<file path="config.mk">
export PLATFORM = ihp-sg13g2
export DESIGN_NAME = hazard_ctrl
export DESIGN_NICKNAME = d
export VERILOG_FILES = /design/src/rtl/cpu_ctrl_pkg.sv /design/src/rtl/muldiv_seq.sv /design/src/rtl/hazard_ctrl.sv
export SDC_FILE = /design/constraint.sdc
export NUM_CORES = 1
export LEC_CHECK = 0
export BUFFER_PORTS_ARGS = -buffer_cell sg13g2_buf_2
export CAP_MARGIN = 20
export CELL_PAD_IN_SITES_DETAIL_PLACEMENT = 0
export CELL_PAD_IN_SITES_GLOBAL_PLACEMENT = 1
export CORE_ASPECT_RATIO = 1.25
export CORE_MARGIN = 20
export CORE_UTILIZATION = 35
export CTS_CLUSTER_SIZE = 6
export DETAILED_ROUTE_END_ITERATION = 12
export PLACE_DENSITY = 0.85
export RECOVER_POWER = 100
export SLEW_MARGIN = 5
export SYNTH_ARGS = -nofsm -noshare
export SYNTH_HDL_FRONTEND = slang
export SYNTH_SLANG_ARGS = --single-unit
</file>
<file path="constraint.sdc">
create_clock -name clk_i -period 1.66 [get_ports clk_i]
set_clock_uncertainty 0.1 [all_clocks]
set_input_delay 0.415 -clock clk_i [delete_from_list [all_inputs] [get_ports clk_i]]
set_output_delay 0.415 -clock clk_i [all_outputs]
set_load 0.005 [all_outputs]
</file>
<file path="src/rtl/cpu_ctrl_pkg.sv">
// Shared definitions for the pipeline hazard controller: mul/div FSM encoding,
// stall counter limit and the register-dependency compare.
package cpu_ctrl_pkg;

    typedef enum logic [1:0] {
        IDLE = 2'b00,
        BUSY = 2'b01,
        DONE = 2'b10
    } md_state_e;

    localparam logic [15:0] STALL_CNT_MAX = 16'hFFFF;

    // r0 is hardwired zero, so a write to it never creates a dependency.
    function automatic logic reg_match(input logic [4:0] dst, input logic [4:0] rs,
                                       input logic [4:0] rt, input logic uses_rt);
        return (dst != 5'd0) && ((dst == rs) || (uses_rt && (dst == rt)));
    endfunction

endpackage

</file>
<file path="src/rtl/muldiv_seq.sv">
// Multi-cycle mul/div sequencer: launches the unit, holds the pipeline for
// MD_LATENCY cycles, then lets the mul/div instruction advance.
module muldiv_seq
    import cpu_ctrl_pkg::*;
#(
    parameter int MD_LATENCY = 4
) (
    input  logic clk_i,
    input  logic rst_i,
    input  logic start_req,
    input  logic hold,
    output logic md_start,
    output logic md_busy,
    output logic md_stall
);

    localparam logic [3:0] CNT_INIT = 4'(MD_LATENCY - 2);

    md_state_e  state_q, state_d;
    logic [3:0] cnt_q, cnt_d;

    always_comb begin
        state_d  = state_q;
        cnt_d    = cnt_q;
        md_start = 1'b0;
        md_stall = 1'b0;
        case (state_q)
            IDLE: begin
                if (start_req) begin
                    md_stall = 1'b1;
                    // Another hazard blocks the launch; retry once it clears.
                    if (!hold) begin
                        md_start = 1'b1;
                        state_d  = BUSY;
                        cnt_d    = CNT_INIT;
                    end
                end
            end
            BUSY: begin
                md_stall = 1'b1;
                if (cnt_q == 4'd0) state_d = DONE;
                else               cnt_d   = cnt_q - 4'd1;
            end
            DONE: begin
                if (!hold) state_d = IDLE;
            end
            default: state_d = IDLE;
        endcase
    end

    assign md_busy = (state_q == BUSY);

    always_ff @(posedge clk_i or negedge rst_i) begin
        if (!rst_i) begin
            state_q <= IDLE;
            cnt_q   <= 4'd0;
        end else begin
            state_q <= state_d;
            cnt_q   <= cnt_d;
        end
    end

endmodule

</file>
<file path="src/rtl/hazard_ctrl.sv">
// Pipeline hazard controller: load-use, branch-operand and mul/div stalls,
// branch/jump flush, and a saturating stall-cycle counter.
module hazard_ctrl
    import cpu_ctrl_pkg::*;
#(
    parameter int MD_LATENCY = 4
) (
    input  logic        clk_i,
    input  logic        rst_i,
    input  logic [4:0]  ID_RegRs,
    input  logic [4:0]  ID_RegRt,
    input  logic        ID_UsesRt,
    input  logic        ID_Branch,
    input  logic        ID_BranchTaken,
    input  logic        ID_Jump,
    input  logic        ID_MulDiv,
    input  logic        EX_MemRead,
    input  logic        EX_RegWrite,
    input  logic [4:0]  EX_RegRd,
    input  logic        MEM_MemRead,
    input  logic [4:0]  MEM_RegRd,
    output logic        PC_Write,
    output logic        IFID_Write,
    output logic        IFID_Flush,
    output logic        IDEX_Bubble,
    output logic        MD_Start,
    output logic        MD_Busy,
    output logic [15:0] StallCount
);

    logic ex_match, mem_match;
    logic load_use, branch_stall, md_stall, stall;
    logic [15:0] stall_cnt_q, stall_cnt_d;

    always_comb begin
        ex_match     = reg_match(EX_RegRd, ID_RegRs, ID_RegRt, ID_UsesRt);
        mem_match    = reg_match(MEM_RegRd, ID_RegRs, ID_RegRt, ID_UsesRt);
        load_use     = EX_MemRead & ex_match;
        // Branches resolve in ID, so they also wait on an ALU result in EX
        // and on a load still in MEM.
        branch_stall = ID_Branch & ((EX_RegWrite & ex_match) | (MEM_MemRead & mem_match));
    end

    muldiv_seq #(
        .MD_LATENCY(MD_LATENCY)
    ) u_muldiv_seq (
        .clk_i    (clk_i),
        .rst_i    (rst_i),
        .start_req(ID_MulDiv),
        .hold     (load_use | branch_stall),
        .md_start (MD_Start),
        .md_busy  (MD_Busy),
        .md_stall (md_stall)
    );

    always_comb begin
        stall       = load_use | branch_stall | md_stall;
        PC_Write    = ~stall;
        IFID_Write  = ~stall;
        IDEX_Bubble = stall;
        IFID_Flush  = (ID_BranchTaken | ID_Jump) & ~stall;
        stall_cnt_d = stall_cnt_q;
        if (stall && (stall_cnt_q != STALL_CNT_MAX)) stall_cnt_d = stall_cnt_q + 16'd1;
    end

    assign StallCount = stall_cnt_q;

    always_ff @(posedge clk_i or negedge rst_i) begin
        if (!rst_i) stall_cnt_q <= 16'd0;
        else        stall_cnt_q <= stall_cnt_d;
    end

endmodule

</file>
Word-level counts from Yosys, hierarchy flattened
Index checks and enable logic that the tools add are counted.
Storage, ports and cells
  bits in registers: 22
  bits of input ports: 30
  output and inout bits: 22
  logic and storage cells: 55
Operators by class
  add/subtract/negate cells: 2
  equal/unequal tests: 12
  multiplexer cells: 14
  bitwise logic cells: 10
  reductions and logical operators: 14
Operators with widths (number)
  $eq 5x5->1: 4
  $add 16x1->16 const B: 1
  $ne 16x16->1 const B: 1
  $mux 4: 3
  $reduce_bool 5->1: 2
  $mux 2: 4
  $ne 2x2->1 const B: 4
  $pmux 4 s2: 1
  $reduce_and 4->1: 2
  $pmux 2 s3: 1
  $and 1x1->1: 5
  $logic_and 1x1->1: 5
  $logic_not 4->1: 1
  $mux 1: 4
  $or 1x1->1: 4
  $sub 4x1->4 const B: 1
  $eq 2x1->1 const B: 1
  $eq 2x2->1 const B: 1
  $logic_not 2->1: 1
  $logic_or 1x1->1: 2
  $ne 2x1->1 const B: 1
  $pmux 1 s2: 1
  $reduce_bool 2->1: 1
  $not 1->1: 1

Logic depth before layout (Yosys ltp)
Gate-level depths: netlist of the first run.
  depth in word-level cells: 11
  depth in mapped cells: 9
  depth with buffers taken out: 9

Cells and area by module
From an unflattened synthesis of the first run, not the netlist that was laid out.
Second synthesis, totals
  cells, all modules: 140
  area total of the unflattened synthesis: 2420.4 µm²
Modules (own cells, without submodules)
  hazard_ctrl: times used 1, cells each 108, area each 1872.5 µm², sequential area each 783.8 µm²
  muldiv_seq: times used 1, cells each 32, area each 547.9 µm², sequential area each 293.9 µm²

Worst setup path before layout of the first run
Ideal clock, no wire load.
  kind: input to output
  start: in ID_RegRt[1]
  end: out IFID_Flush
  data arrival time: 1.194 ns
  data required time: 1.145 ns
  path slack: -0.049 ns
  stages: 9
  path buffers: 0
  cells stage by stage: xor2_1 nor4_1 a22oi_1 nor3_1 nor2_1 nand2b_2 inv_2 o21ai_1 inv_1
On the way
  longest elaborated chain between the ends: 11
  elaborated cells on any way between the ends: 17
  classes of those cells: 2 x eq/ne; 9 x bitwise; 6 x reduce/logical
RTL lines
  start, declared: RTL line hazard_ctrl.sv:11  | input logic [4:0] ID_RegRt,
  $eq 5x5->1: RTL line cpu_ctrl_pkg.sv:16  | return (dst != 5'd0) && ((dst == rs) || (uses_rt && (dst == rt)));
  $logic_and 1x1->1: RTL line cpu_ctrl_pkg.sv:16
  $logic_or 1x1->1: RTL line cpu_ctrl_pkg.sv:16
  $logic_and 1x1->1: RTL line cpu_ctrl_pkg.sv:16
  $and 1x1->1: RTL line hazard_ctrl.sv:41  | branch_stall = ID_Branch & ((EX_RegWrite & ex_match) | (MEM_MemRead & mem_match));
  $or 1x1->1: RTL line hazard_ctrl.sv:41
  $and 1x1->1: RTL line hazard_ctrl.sv:41
  $or 1x1->1 * (2 in series): RTL line hazard_ctrl.sv:57  | stall = load_use | branch_stall | md_stall;
  named net IDEX_Bubble: RTL line hazard_ctrl.sv:25  | output logic IDEX_Bubble,
  $not 1->1 *
  named net IFID_Write: RTL line hazard_ctrl.sv:23  | output logic IFID_Write,
  $and 1x1->1 *: RTL line hazard_ctrl.sv:61  | IFID_Flush = (ID_BranchTaken | ID_Jump) & ~stall;
  end, declared: RTL line hazard_ctrl.sv:24  | output logic IFID_Flush,
Mark *: on every way through the listed nets, which the timed path passes. The rest lies on a longest branch.

Worst setup path in the final report of the first run
  start: in EX_RegRd[2]
  end: out IFID_Flush
On the way
  longest elaborated chain between the ends: 11
  elaborated cells on any way between the ends: 14
  classes of those cells: 2 x eq/ne; 8 x bitwise; 4 x reduce/logical
RTL lines
  start, declared: RTL line hazard_ctrl.sv:19  | input logic [4:0] EX_RegRd,
  $eq 5x5->1: RTL line cpu_ctrl_pkg.sv:16
  $logic_and 1x1->1: RTL line cpu_ctrl_pkg.sv:16
  $logic_or 1x1->1: RTL line cpu_ctrl_pkg.sv:16
  $logic_and 1x1->1 *: RTL line cpu_ctrl_pkg.sv:16
  $and 1x1->1: RTL line hazard_ctrl.sv:41
  $or 1x1->1: RTL line hazard_ctrl.sv:41
  $and 1x1->1: RTL line hazard_ctrl.sv:41
  $or 1x1->1 * (2 in series): RTL line hazard_ctrl.sv:57
  $not 1->1 *: RTL line hazard_ctrl.sv:61
  $and 1x1->1 *: RTL line hazard_ctrl.sv:61
Every way passes the cells marked *; elsewhere a longest branch is shown, timed or not.

==> results of run 1 <==
[Yosys cell counts (2+ instances only)]
cell	instances	area share [%]
sg13g2_nor4_2	2	1.8
sg13g2_nor2b_1	4	1.5
sg13g2_inv_1	11	2.4
sg13g2_nand4_1	3	1.3
sg13g2_dfrbpq_1	22	44
sg13g2_and2_1	3	1.1
sg13g2_xnor2_1	7	4.1
sg13g2_xor2_1	26	15
sg13g2_nand3_1	3	1.1
sg13g2_nor2_1	15	4.4
sg13g2_a21o_1	4	2.1
sg13g2_nor4_1	6	2.7
sg13g2_nor3_1	9	3.3
sg13g2_nand2b_1	5	1.8
sg13g2_a21oi_1	4	1.5
sg13g2_a22oi_1	2	0.88
sg13g2_o21ai_1	12	4.4
sg13g2_and4_1	3	1.8
sg13g2_nand2_1	5	1.5
[sequential cells by signal, summed over array words and instances, names as in the netlist]
name                  flops
StallCount               16
u_muldiv_seq.cnt_q        4
u_muldiv_seq.state_q      2
[timing repair]
action | 4_1_cts | 5_1_grt
pin swaps | 9 | 1
gates resized for setup | 18 | 2
setup endpoints to repair | 5 | 17
hold buffers | 0 | 0
setup buffers | 3 | 4
[power groups by stage]
stage	combinational, W	clock [W]	sequential, W
after floorplan	0.000316	0	0.00102
final	0.000620	0.000229	0.00103
after global placement	0.000600	0	0.00104
after detailed placement	0.000604	0	0.00104
after CTS	0.000645	0.000235	0.00103
after global routing	0.000693	0.000255	0.00105
[layout make-up]
type	count	area (um2)	share of cell area, %
flip-flops and latches	22	1078	31.33
inverters	12	67.13	1.951
multi-input cells	117	1348	39.19
repair buffers	79	863.7	25.11
clock buffers	5	72.58	2.110
clock inverters	2	10.89	0.3165
[critical path, cell delays in order]
cell	delay (ps)
sg13g2_buf_8	60
sg13g2_buf_1	70
sg13g2_xor2_1	110
sg13g2_nor3_2	110
sg13g2_a22oi_1	100
sg13g2_nor2b_1	110
sg13g2_nor2_2	70
sg13g2_nand2b_2	40
sg13g2_inv_2	40
sg13g2_o21ai_1	40
sg13g2_inv_1	40
sg13g2_buf_2	70
[through the flow]
stage / setup WS, ps / util, % / TNS [ps] / hold WS (ps)
final: -121.6 / 50.64 / -494.7 / 192.0
after floorplan: 18.24 / - / 0 / 171.9
after CTS: -114.7 / 50.53 / -468.6 / 195.4
after detailed placement: -172.5 / 45.46 / -1938 / 182.9
after global routing: -202.7 / 50.64 / -887.0 / 209.3
after global placement: -151.6 / 45.46 / -1432 / 176.6
[per-layer routing]
layer	track usage [%]	part of all wire, %
Metal3	7.495	43
Metal4	0	2.3
Metal2	12.71	55
Metal5	0	0
[cells by family (layout without fill, tap and decap cells)]
group           after synthesis  count (layout)  synth area share [%]
buf+inv                      14              98                 3.608
xor+xnor                     33              33                 19.44
simple gates                 61              61                 23.64
flops                        22              22                 43.74
mux                           1               1                0.7364
compound gates               22              22                 8.834
[how the worst min path moves through the flow]
| stage | cells past startpoint | startpoint | slack (ps) | end |
|---|---|---|---|---|
| floorplan | 1 | StallCount[3] | 170 | StallCount[3] |
| global placement | 1 | StallCount[10] | 180 | StallCount[10] |
| detailed placement | 1 | StallCount[6] | 180 | StallCount[6] |
| CTS | 1 | StallCount[6] | 200 | StallCount[6] |
| global route | 1 | StallCount[6] | 210 | StallCount[6] |
| finish | 1 | StallCount[6] | 190 | StallCount[6] |
[cell usage in the layout, fill, tap and decap left out, drive strengths merged]
master / instances
a21o: 4
nand2b: 6
or2: 1
buf: 84
nor4: 8
xnor2: 7
mux2: 1
inv: 14
a22oi: 2
nand2: 5
and4: 3
and2: 3
dfrbpq: 22
nand4: 3
nor2: 16
o21ai: 12
nor3: 9
nor2b: 4
a21oi: 4
xor2: 26
nand3: 3
==> metrics.txt, run 1 <==
per-cell routed wire length=between 20 and 25 um; part of the total power dissipated in the clock network=roughly 12%; Max VDD drop=~0.0049 V; PortBufs=51; wire length on Metal4=122 um; period utilization=107.3%; aggregate routed wire length=~5400 um; mean post-synth cell area=16.10 um2; Worst-path clk slew=40 ps; area overhead of the layout relative to synthesis=39.62%; Logic pwr share=approximately 33%; number of instances in the placed design=approximately 220; sequential area share after synthesis=between 40 and 50%; net switching power figure=~0.0005 W; Seq pwr share=54.8%; areal power density over the cells=546.4 mW/mm2; pins over their fanout limit=0; maximum fanout count along the critical path=3; violated checks=setup timing; diode insertion count for antenna repair=0; number of clock buffers inserted by TritonCTS=5; DR iter-0 viols=46; die footprint=0.01539 mm2; Metal2 Routed Length=2970 um; clock sink total=22; count of non-filler cells in the finished layout=237; shortest clock period the worst path allows after layout=~1800 ps; starting utilization of the core area=approximately 36%; number of synthesized register bits=22; worst reg2reg endpoint=StallCount[14]; share of layout cells above drive strength 1=a little under a quarter; Tapcells=0; number of global-route vias before repair=approximately 1300; worst reg-to-reg path cell count=7; placed standard-cell area=between 0.003 and 0.004 mm2; setup violators final=5; Vert. Die Dim=133.8 um; min setup slack post-route=-121.6 ps; top achievable clock speed=between 500 and 600 MHz; number of distinct library cells after synthesis=26; sw frac=between 20% and 30%; critical path capture point type=output pin; horizontal die dimension=around 120 um; clock root buffer master=sg13g2_buf_4; Synth Net Count=183; max-cap check violation count=0; count of antenna-violating nets left after detailed routing=0; final hold vios=0; global-route wire length before repair=around 8200 um; Clock H-tree levels=2; measured slew at the worst slew-check pin=228.1 ps; Slew Viols, Final=0; grt total ovfl=0; worst r2r src=StallCount[0]; critical path class=input pin to output pin; P_leak=~230 nW; initial antenna violation count=0; flip-flop cell with the highest count after synthesis=sg13g2_dfrbpq_1; source of the critical timing path=EX_RegRd[2]; total number of vias=~1300; status=complete, but fails checks; vias per cell=around 5.3; cell-internal power=about 0.0014 W; headroom to the max-slew limit=between 90 and 100%; FF-to-FF setup slack=about 160 ps; crit path capture=IFID_Flush; sum of net half-perimeters after detailed placement=roughly 4300 um; number of remaining DRC errors=0; maximum number of pins on one net before global-route repair=9; worst skew pair latency=roughly 190 ps; Worst setup SP type=input pin; Rows=24; cell area after synthesis=around 0.0025 mm2; total non-filler cell area in the finished layout=around 0.0034 mm2; setup repair after global routing missed its margin=true; worst path required time=1140 ps; Tot Pwr=0.001880 W; global placement routability congestion=0.5804; number of search-and-repair iterations in the first detailed-routing pass=4; Arrival @ worst endpoint=1270 ps; Metal3 wire length=roughly 2300 um; top-level I/O count=52; maximum buffer depth of the clock tree=2; core area=roughly 0.0068 mm2; TritonCTS clock tree=built; class of the tightest hold or removal check=flip-flop to flip-flop; Post-Synthesis Cells=153; global-route total usage across every layer=under 10%; final-layout fill cell count=410; net count of the finished layout=267; number of warnings issued by yosys=1
No activity file was read; power rests on OpenSTA's default activity.
==> run 2: changes to the inputs <==
Settings changed: BUFFER_PORTS_ARGS -buffer_cell sg13g2_buf_2 to -buffer_cell sg13g2_buf_4.
==> metrics.txt, run 2 (synthesis gave the netlist of run 1 again) <==
grt total ovfl=0; final hold vios=0; hold buffer count at cts=0; P_leak=about 210 nW; starting utilization of the core area=a little over a third; pins over their fanout limit=0; die footprint=about 0.015 mm2; top-level I/O count=between 50 and 60; total number of vias=~1300; PortBufs=51; global-route wire length before repair=8589 um; global placement routability congestion=between 0.5 and 0.6; worst path required time=1140 ps; diode insertion count for antenna repair=0; class of the tightest hold or removal check=flip-flop to flip-flop; Tot Pwr=0.001983 W; Worst setup SP type=input pin; areal power density over the cells=between 500 and 600 mW/mm2; violated checks=setup timing; period utilization=107.2%; clock sink total=22; wire length on Metal4=approximately 26 um; Slew Viols, Final=0; setup violators final=6; Rows=24; shortest clock period the worst path allows after layout=1780 ps; footprint of the multi-input gates=approximately 0.0014 mm2; maximum number of pins on one net before global-route repair=9; total non-filler cell area in the finished layout=between 0.003 and 0.004 mm2; critical path capture point type=output pin; min setup slack post-route=-120.2 ps; number of search-and-repair iterations in the first detailed-routing pass=5; Metal3 wire length=between 2000 and 2500 um; Min-Delay Startpoint=StallCount[6]; critical path class=input pin to output pin; core area=between 0.006 and 0.007 mm2; Final TNS setup=-593.9 ps; DR iter-0 viols=55; source of the critical timing path=EX_RegRd[4]; TritonCTS clock tree=built; worst skew pair latency=around 190 ps; area overhead of the layout relative to synthesis=57.22%; clock root buffer master=sg13g2_buf_4; Metal2 Routed Length=3247 um; top achievable clock speed=roughly 560 MHz; status=complete, but fails checks; number of remaining DRC errors=0; final-layout fill cell count=between 300 and 400; initial antenna violation count=0; measured slew at the worst slew-check pin=247.6 ps; maximum buffer depth of the clock tree=2; commonest cells after routing, fill and taps aside=sg13g2_buf_1 (33), sg13g2_xor2_1 (26), sg13g2_dfrbpq_1 (22), sg13g2_buf_4 (21), sg13g2_dlygate4sd2_1 (17); vias per cell=~5.2; number of clock buffers inserted by TritonCTS=5; global-route total usage across every layer=5.212%; Clock H-tree levels=2; maximum fanout count along the critical path=3; count of antenna-violating nets left after detailed routing=0; Arrival @ worst endpoint=~1300 ps; net count of the finished layout=around 270; Tapcells=0; number of global-route vias before repair=between 1000 and 1500; minimum setup slack after placement=-190.8 ps; aggregate routed wire length=approximately 5700 um; max-cap check violation count=0; worst r2r src=StallCount[0]; number of flip-flops under the largest register name=16; per-cell routed wire length=23.48 um; headroom to the max-slew limit=about nine tenths; share of layout cells above drive strength 1=22.95%; setup repair after global routing missed its margin=true; Vert. Die Dim=133.8 um; most common library cell in the layout ignoring fill and taps=sg13g2_buf_1; placed standard-cell area=between 0.003 and 0.004 mm2; Max VDD drop=slightly below 0.003 V; Top Metal Used=Metal4; sequential cell area=about 0.0011 mm2; sum of net half-perimeters after detailed placement=~4400 um; Worst-path clk slew=~40 ps; horizontal die dimension=about 120 um
[run 2: changes by cell type in the layout (fill, tap and decap cells not counted), moves of 3 or more]
cell                  before  now
sg13g2_buf_1              40   33
sg13g2_buf_2              25    2
sg13g2_buf_16              2    5
sg13g2_buf_8               9   13
sg13g2_buf_4               8   21
sg13g2_dlygate4sd2_1       0   17
[run 2: metal layers]
| layer | up-vias | global-route usage, % |
|---|---|---|
| Metal1 | 721 | - |
| Metal2 | 533 | 13.08 |
| Metal3 | 6 | 8.246 |
| Metal4 | 0 | 0 |
| Metal5 | - | 0 |
[run 2: worst paths after layout]
kind | end | slack, ps | cells past startpoint
setup reg to reg | StallCount[14] | 130 | 8
setup / recovery | MD_Start | -120 | 7
min in group asynchronous | StallCount[14] | 450 | 1
hold reg to reg | StallCount[6] | 180 | 1
hold / removal | StallCount[6] | 180 | 1
max in group asynchronous | StallCount[11] | 720 | 2
[run 2: what timing repair did]
| item | in CTS | in global routing |
|---|---|---|
| endpoints found under the setup margin | 5 | 19 |
| pin swaps | 16 | 18 |
| setup buffers | 15 | 4 |
| gates resized for setup | 24 | 14 |
[run 2: per-stage QoR]
stage / util (%) / hold slack [ps] / instances
after detailed placement: 49.09 / 184.2 / 220
after global routing: 57.02 / 202.4 / 244
final: 57.02 / 183.5 / 244
after floorplan: - / 171.9 / 153
after global placement: 49.09 / 178.8 / 220
after CTS: 55.29 / 197.0 / 242
[run 2: power breakdown]
| part | internal, W | switching (W) | total, W |
|---|---|---|---|
| combinational | 0.000438 | 0.000296 | 0.000734 |
| sequential | 0.000929 | 0.0000962 | 0.00103 |
| clock | 0.000114 | 0.000109 | 0.000223 |
| total | 0.00148 | 0.000501 | 0.00198 |
[run 2: area by class of cell]
| type | instances | share of cell area, % |
|---|---|---|
| Inverter | 12 | 1.827 |
| Sequential cell | 22 | 27.82 |
| Clock inverter | 2 | 0.2810 |
| Timing Repair Buffer | 86 | 32.79 |
| Clock buffer | 5 | 1.874 |
| Multi-Input combinational cell | 117 | 35.41 |
[run 2: worst max-delay path: stages]
cell,delay (ps)
sg13g2_buf_16,60
sg13g2_nor4_2,190
sg13g2_a21oi_2,110
sg13g2_nor2b_2,110
sg13g2_buf_2,80
sg13g2_nor4_2,160
sg13g2_buf_4,140
